## config.mk

```make
export PLATFORM = ihp-sg13g2
export DESIGN_NAME = jacobi2d_stencil_reader
export DESIGN_NICKNAME = d
export VERILOG_FILES = /design/src/rtl/jacobi2d_pkg.sv /design/src/rtl/jacobi2d_line_buffer.sv /design/src/rtl/jacobi2d_stencil_reader.sv
export SDC_FILE = /design/constraint.sdc
export NUM_CORES = 2
export LEC_CHECK = 0
export ABC_AREA = 0
export BUFFER_PORTS_ARGS = -buffer_cell sg13g2_buf_1
export CAP_MARGIN = 0
export CORE_MARGIN = 20
export CORE_UTILIZATION = 30
export DETAILED_ROUTE_END_ITERATION = 10
export GPL_TIMING_DRIVEN = 0
export PLACE_DENSITY = 0.56
export SLEW_MARGIN = 20
export SYNTH_ARGS = -nofsm -noshare
export SYNTH_HDL_FRONTEND = slang
export SYNTH_SLANG_ARGS = --single-unit
```

## constraint.sdc

```tcl
create_clock -name clk -period 2 [get_ports clk]
set_input_delay 0 -clock clk [delete_from_list [all_inputs] [get_ports clk]]
set_output_delay 0 -clock clk [all_outputs]
set_load 0.005 [all_outputs]
```

## src/rtl/jacobi2d_pkg.sv

```systemverilog
// Shared types and constants for the jacobi2d stage-buffer read side.
package jacobi2d_pkg;

  localparam int LANES   = 4;
  localparam int PIXEL_W = 16;

  typedef logic [PIXEL_W-1:0]  pixel_t;
  typedef pixel_t [LANES-1:0]  word_t;

  typedef enum logic [2:0] {
    IDLE,
    FILL,
    STREAM,
    FLUSH,
    DONE
  } state_t;

endpackage

```

## src/rtl/jacobi2d_line_buffer.sv

```systemverilog
// One row of 4-pixel words with a single shared read/write address.
// Reads are combinational and return the old word during a same-address write.
module jacobi2d_line_buffer
  import jacobi2d_pkg::*;
#(
  parameter int  DW    = 16,
  parameter int  DEPTH = 16,
  localparam int AW    = (DEPTH > 1) ? $clog2(DEPTH) : 1
) (
  input  logic                clk,
  input  logic                we,
  input  logic [AW-1:0]       addr,
  input  logic [LANES*DW-1:0] wdata,
  output logic [LANES*DW-1:0] rdata
);

  logic [LANES*DW-1:0] mem [DEPTH];

  assign rdata = mem[addr];

  // NOTE: storage arrays take no reset; their contents are always written before being read.
  always_ff @(posedge clk) begin
    if (we) mem[addr] <= wdata;
  end

endmodule

```

## src/rtl/jacobi2d_stencil_reader.sv

```systemverilog
// Buffers two rows of the raster input stream and emits the 5-point cross
// neighbourhood for four adjacent centre pixels per beat.
module jacobi2d_stencil_reader
  import jacobi2d_pkg::*;
#(
  parameter int DW = 16,
  parameter int W  = 64,
  parameter int H  = 64
) (
  input  logic              clk,
  input  logic              rst,
  input  logic              start,
  output logic              done,
  input  logic              in_valid,
  output logic              in_ready,
  input  logic [4*DW-1:0]   in_data,
  output logic              out_valid,
  input  logic              out_ready,
  output logic [4*DW-1:0]   out_c,
  output logic [4*DW-1:0]   out_n,
  output logic [4*DW-1:0]   out_s,
  output logic [4*DW-1:0]   out_w,
  output logic [4*DW-1:0]   out_e
);

  localparam int WPR = W / LANES;
  localparam int XW  = $clog2(WPR);
  localparam int YW  = $clog2(H);

  typedef logic [LANES-1:0][DW-1:0] lanes_t;

  state_t        state;
  logic [XW-1:0] x;
  logic [YW-1:0] y;
  logic          sel;        // 1: physical buffer B holds the older row
  lanes_t        s_q;        // previous input word, south row of the next window
  lanes_t        c_q;        // centre word x-1 read ahead from LB1
  logic [DW-1:0] left_px_q;  // lane 3 of centre word x-2

  logic accept, out_free, last_x, load_win, left_clamp;
  assign out_free = !out_valid || out_ready;
  assign in_ready = ((state == FILL) || (state == STREAM)) && out_free;
  assign accept   = in_valid && in_ready;
  assign last_x   = (x == XW'(WPR - 1));
  assign load_win = ((state == STREAM) && accept && (x != '0)) ||
                    ((state == FLUSH) && out_free);
  assign left_clamp = (state == STREAM) && (x == XW'(1));

  logic          lb0_we, lb1_we, a_we, b_we;
  logic [XW-1:0] lb0_addr, lb1_addr, a_addr, b_addr;
  lanes_t        lb0_wdata, lb1_wdata, a_wdata, b_wdata;
  lanes_t        lb0_rdata, lb1_rdata, a_rdata, b_rdata;

  // NOTE: every always_comb output gets a default first, so no path can infer a latch.
  always_comb begin
    lb0_we    = 1'b0;
    lb1_we    = 1'b0;
    lb0_addr  = x;
    lb1_addr  = x;
    lb0_wdata = in_data;
    lb1_wdata = in_data;
    case (state)
      FILL: begin
        lb0_we = accept && (y == '0);
        lb1_we = accept && (y != '0);
      end
      // The older row is overwritten with row y one word behind its last read.
      STREAM: begin
        lb0_addr  = x - 1'b1;
        lb0_wdata = s_q;
        lb0_we    = accept && (x != '0);
      end
      FLUSH: begin
        lb0_addr  = XW'(WPR - 1);
        lb0_wdata = s_q;
        lb0_we    = out_free;
      end
      default: ;
    endcase
  end

  // Logical LB0/LB1 onto the two physical buffers; rotation just flips sel.
  assign a_we      = sel ? lb1_we    : lb0_we;
  assign a_addr    = sel ? lb1_addr  : lb0_addr;
  assign a_wdata   = sel ? lb1_wdata : lb0_wdata;
  assign b_we      = sel ? lb0_we    : lb1_we;
  assign b_addr    = sel ? lb0_addr  : lb1_addr;
  assign b_wdata   = sel ? lb0_wdata : lb1_wdata;
  assign lb0_rdata = sel ? b_rdata   : a_rdata;
  assign lb1_rdata = sel ? a_rdata   : b_rdata;

  jacobi2d_line_buffer #(.DW(DW), .DEPTH(WPR)) u_lb_a (
    .clk   (clk),
    .we    (a_we),
    .addr  (a_addr),
    .wdata (a_wdata),
    .rdata (a_rdata)
  );

  jacobi2d_line_buffer #(.DW(DW), .DEPTH(WPR)) u_lb_b (
    .clk   (clk),
    .we    (b_we),
    .addr  (b_addr),
    .wdata (b_wdata),
    .rdata (b_rdata)
  );

  lanes_t win_w, win_e;

  always_comb begin
    win_w = '0;
    win_e = '0;
    win_w[0] = left_clamp ? c_q[0] : left_px_q;
    for (int i = 1; i < LANES; i++) win_w[i] = c_q[i-1];
    for (int i = 0; i < LANES - 1; i++) win_e[i] = c_q[i+1];
    win_e[LANES-1] = (state == FLUSH) ? c_q[LANES-1] : lb1_rdata[0];
  end

  // NOTE: non-blocking assignments for all registered state, so every read sees pre-edge values.
  always_ff @(posedge clk) begin
    if (rst) begin
      state     <= IDLE;
      x         <= '0;
      y         <= '0;
      sel       <= 1'b0;
      done      <= 1'b0;
      s_q       <= '0;
      c_q       <= '0;
      left_px_q <= '0;
      out_valid <= 1'b0;
      out_c     <= '0;
      out_n     <= '0;
      out_s     <= '0;
      out_w     <= '0;
      out_e     <= '0;
    end else begin
      if (load_win) begin
        out_valid <= 1'b1;
        out_c     <= c_q;
        out_n     <= lb0_rdata;
        out_s     <= s_q;
        out_w     <= win_w;
        out_e     <= win_e;
      end else if (out_ready) begin
        out_valid <= 1'b0;
      end

      case (state)
        IDLE, DONE: begin
          if (start) begin
            state <= FILL;
            x     <= '0;
            y     <= '0;
            sel   <= 1'b0;
            done  <= 1'b0;
          end else if ((state == DONE) && out_free) begin
            done <= 1'b1;
          end
        end
        FILL: begin
          if (accept) begin
            if (last_x) begin
              x <= '0;
              if (y == YW'(1)) begin
                y     <= YW'(2);
                state <= STREAM;
              end else begin
                y <= y + 1'b1;
              end
            end else begin
              x <= x + 1'b1;
            end
          end
        end
        STREAM: begin
          if (accept) begin
            s_q       <= in_data;
            c_q       <= lb1_rdata;
            left_px_q <= c_q[LANES-1];
            if (last_x) state <= FLUSH;
            else        x     <= x + 1'b1;
          end
        end
        FLUSH: begin
          if (out_free) begin
            sel <= ~sel;
            x   <= '0;
            if (y == YW'(H - 1)) begin
              state <= DONE;
            end else begin
              y     <= y + 1'b1;
              state <= STREAM;
            end
          end
        end
        default: state <= IDLE;
      endcase
    end
  end

endmodule

```

==> summary.txt <==
Run status
  – Outcome: finished, violations left
  – Failing checks: max-fanout violations, negative setup slack

Cells and area
  – Multi-input combinational cell area: 0.0852 mm²
  – Share of cells above drive strength 1: 0.142
  – Sequential Area: 0.119 mm²
  – Area delta synth->final: 27.8%
  – Fin nets: 18200
  – FILL cells: 46200
  – Final instance area: 0.286 mm²

Route
  – Vias per cell: 6.61
  – Post-Route WL: 908 mm
  – DR vias: 120000
  – WL per Instance: 50.0 µm
  – DRT antenna net count: 0
  – Metal4 WL: 89.6 mm
  – Iteration-0 DRC Markers: 11100
  – First-pass DRT Iterations: 5
  – WL Metal3: 428 mm
  – Final routed DRC violation total: 0
  – DRT Metal2 WL: 361 mm

Synth
  – Cell with the most instances after synthesis: dfrbpq_1
  – Post-synth design cell area: 0.224 mm²
  – Top-area cell type share of the netlist area: 0.533
  – Most used DFF post-synth: dfrbpq_1
  – Average size of a mapped cell: 16.7 µm²
  – Synth area leaders: dfrbpq_1, a21oi_1, o21ai_1
  – Register area share after synthesis: 0.533
  – Post-synth top cells: dfrbpq_1, a21oi_1, o21ai_1
  – Netlist cell types: 36
  – Synthesized instance count: 13400
  – Yosys warning total: 1
  – Dominant cell type by area after synthesis: dfrbpq_1
  – Yosys reg bits: 2432

Worst setup path
  – Max stage delay cell, worst path: a221oi_1
  – Startpoint types: flip-flop
  – Buf+Inv Stages, Crit Path: 9
  – Critical Path End Type: flip-flop
  – Crit-path cells: buf_8 > buf_8 > buf_2 > buf_4 > buf_2 > buf_2 > buf_2 > buf_2 > a21oi_1 > a221oi_1 > a221oi_1 > buf_8 > and2_1 > o21ai_1
  – WP data required: 2.37 ns
  – Critical Path Most Common Cell: buf_2
  – Crit-path leading delay family: buffers and inverters
  – CP max FO: 8
  – CP arrival: 2.96 ns
  – CP max stage delay: 0.33 ns
  – Crit path kind: reg2reg

Die
  – Initial Util: 0.302
  – Die X: 904 µm
  – Die height: 904 µm
  – Core Area: 0.741 mm²
  – Row count: 227
  – Tap cells: 0
  – Top-level I/O count: 392
  – Die area: 0.816 mm²

Run
  – Max Cap Violations: 0

Power and ir drop
  – Power density over the cells: 531 mW/mm²
  – Leakage: 30300 nW
  – Power, Total: 152 mW
  – Peak supply drop: 25900 µV

Hold path
  – HP Class: in2reg

Placed design
  – IO buf count: 389
  – Placed wire-length estimate: 746 mm
  – Routability cong.: 0.581
  – Post-place instance area: 0.253 mm²

Clock network
  – Clk Latency, worst-skew pair: 0.52 ns
  – Htree depth: 6
  – Sink Count: 2432
  – Num CTS Buffers: 374
  – CTS tree: built
  – Clock transition at the registers of the reported paths: 0.03 ns
  – Max clock buf depth: 4
  – Root Driver: buf_16

STA
  – Fin crit share: 1.29
  – # setup viols final: 2388
  – Final Hold Violating Endpoints: 0
  – Final Max Slew Viols: 0
  – Worst-Margin Slew: 0.834 ns
  – Max-fanout violation count: 8
  – Final hold slack: 0.202 ns
  – Final TNS setup: -801.07 ns
  – Fin Clk Skew: 0.0245 ns
  – Post-route minimum period: 2.59 ns
  – Fmax achieved: 0.387 GHz
  – Final setup margin: -0.587 ns
  – Relative slew slack: 0.668
  – Unrepaired setup endpoints after global routing: true

Global route
  – First-pass GRT wire length: 1180 mm
  – Vias in the first global route: 115000
  – Overall Global Routing Usage: 0.137
  – GRT overflow: 0
  – Initial antenna violation count: 37
  – Largest net degree at the start of global routing: 17
layer usage:
layer	GRT usage	part of all wire
Metal5	0.0145	0.033
Metal4	0.0268	0.099
Metal3	0.237	0.47
Metal2	0.272	0.40
cells in the final DEF, fill, tap and decap left out, drive strengths merged, types with 109 or more instances in the layout:
cell            n
tiehi        2432
and2          408
dlygate4sd3   109
nand3b        142
o21ai        1846
a21oi        1893
nand2b        139
buf          4000
nand2        1723
mux2          422
dfrbpq       2432
nand3         415
a221oi        313
nand4         120
a22oi         293
nor2         1221
tightest hold or removal path, cell delays in order:
cell and delay (ns):
dlygate4sd3_1 0.45, buf_1 0.13, nand2_1 0.04, a21oi_1 0.05
path summary, 6_finish.rpt:
kind                                 end                        start  slack, ns  depth (start not counted)
min reg2reg  u_lb_b.mem[2][33]$_DFFE_PP_  u_lb_b.mem[2][33]$_DFFE_PP_       0.28                          2
min                 s_q[43]$_SDFFE_PP0P_                  in_data[43]       0.20                          4
max                  c_q[0]$_SDFFE_PP0P_        state[0]$_SDFFE_PP0P_      -0.59                         14
max reg2reg          c_q[0]$_SDFFE_PP0P_        state[0]$_SDFFE_PP0P_      -0.59                         14
stage by stage:
step	std cells	setup WS, ns	util
floorplan	15800	0.308	-
global placement	16200	-1.73	0.330
detailed placement	17400	-3.06	0.341
CTS	18100	-0.574	0.384
global route	18200	-0.662	0.386
finish	18200	-0.587	0.386
layout make-up:
cell class / instances / area share
Tie cell: 2432 / 0.0617
Inverter: 68 / 0.00129
Antenna cell: 21 / 0.000400
Multi-Input combinational cell: 9116 / 0.298
Timing Repair Buffer: 1934 / 0.0796
Buffer: 1785 / 0.0806
Sequential cell: 2432 / 0.417
Clock inverter: 2 / 0.0000381
Clock buffer: 390 / 0.0618
what timing repair did:
action / in CTS / in global routing
hold buffers: 108 / 1
endpoints found under the hold margin: 951 / 4
gates resized for setup: 1660 / 298
gates cloned: 0 / 0
endpoints found under the setup margin: 2428 / 2411
setup buffers: 249 / 23
pin swaps: 221 / 97
sequential cells by signal, indices dropped and copies added (netlist names), 17 cells and up:
| name | flops |
|---|---|
| out_e | 17 |
| out_s | 64 |
| c_q | 64 |
| u_lb_a.mem | 1024 |
| u_lb_b.mem | 1024 |
| out_c | 63 |
| s_q | 64 |
| out_n | 64 |
power breakdown:
| part | total [mW] | switching (mW) | internal [mW] |
|---|---|---|---|
| clock | 44.6 | 16.3 | 28.3 |
| combinational | 32.5 | 20.3 | 12.1 |
| sequential | 74.6 | 1.75 | 72.9 |
| total | 152 | 38.4 | 113 |
cell families after synthesis:
logic type             Yosys count  share of synthesized area
DFF                           2432                      0.533
other                            1                  0.0000324
buffers and inverters         1865                     0.0898
and+or+nand+nor               4326                      0.156
AOI/OAI and AO/OA             4368                      0.187
muxes                          422                     0.0342
Power figures use the tool's default switching activity.
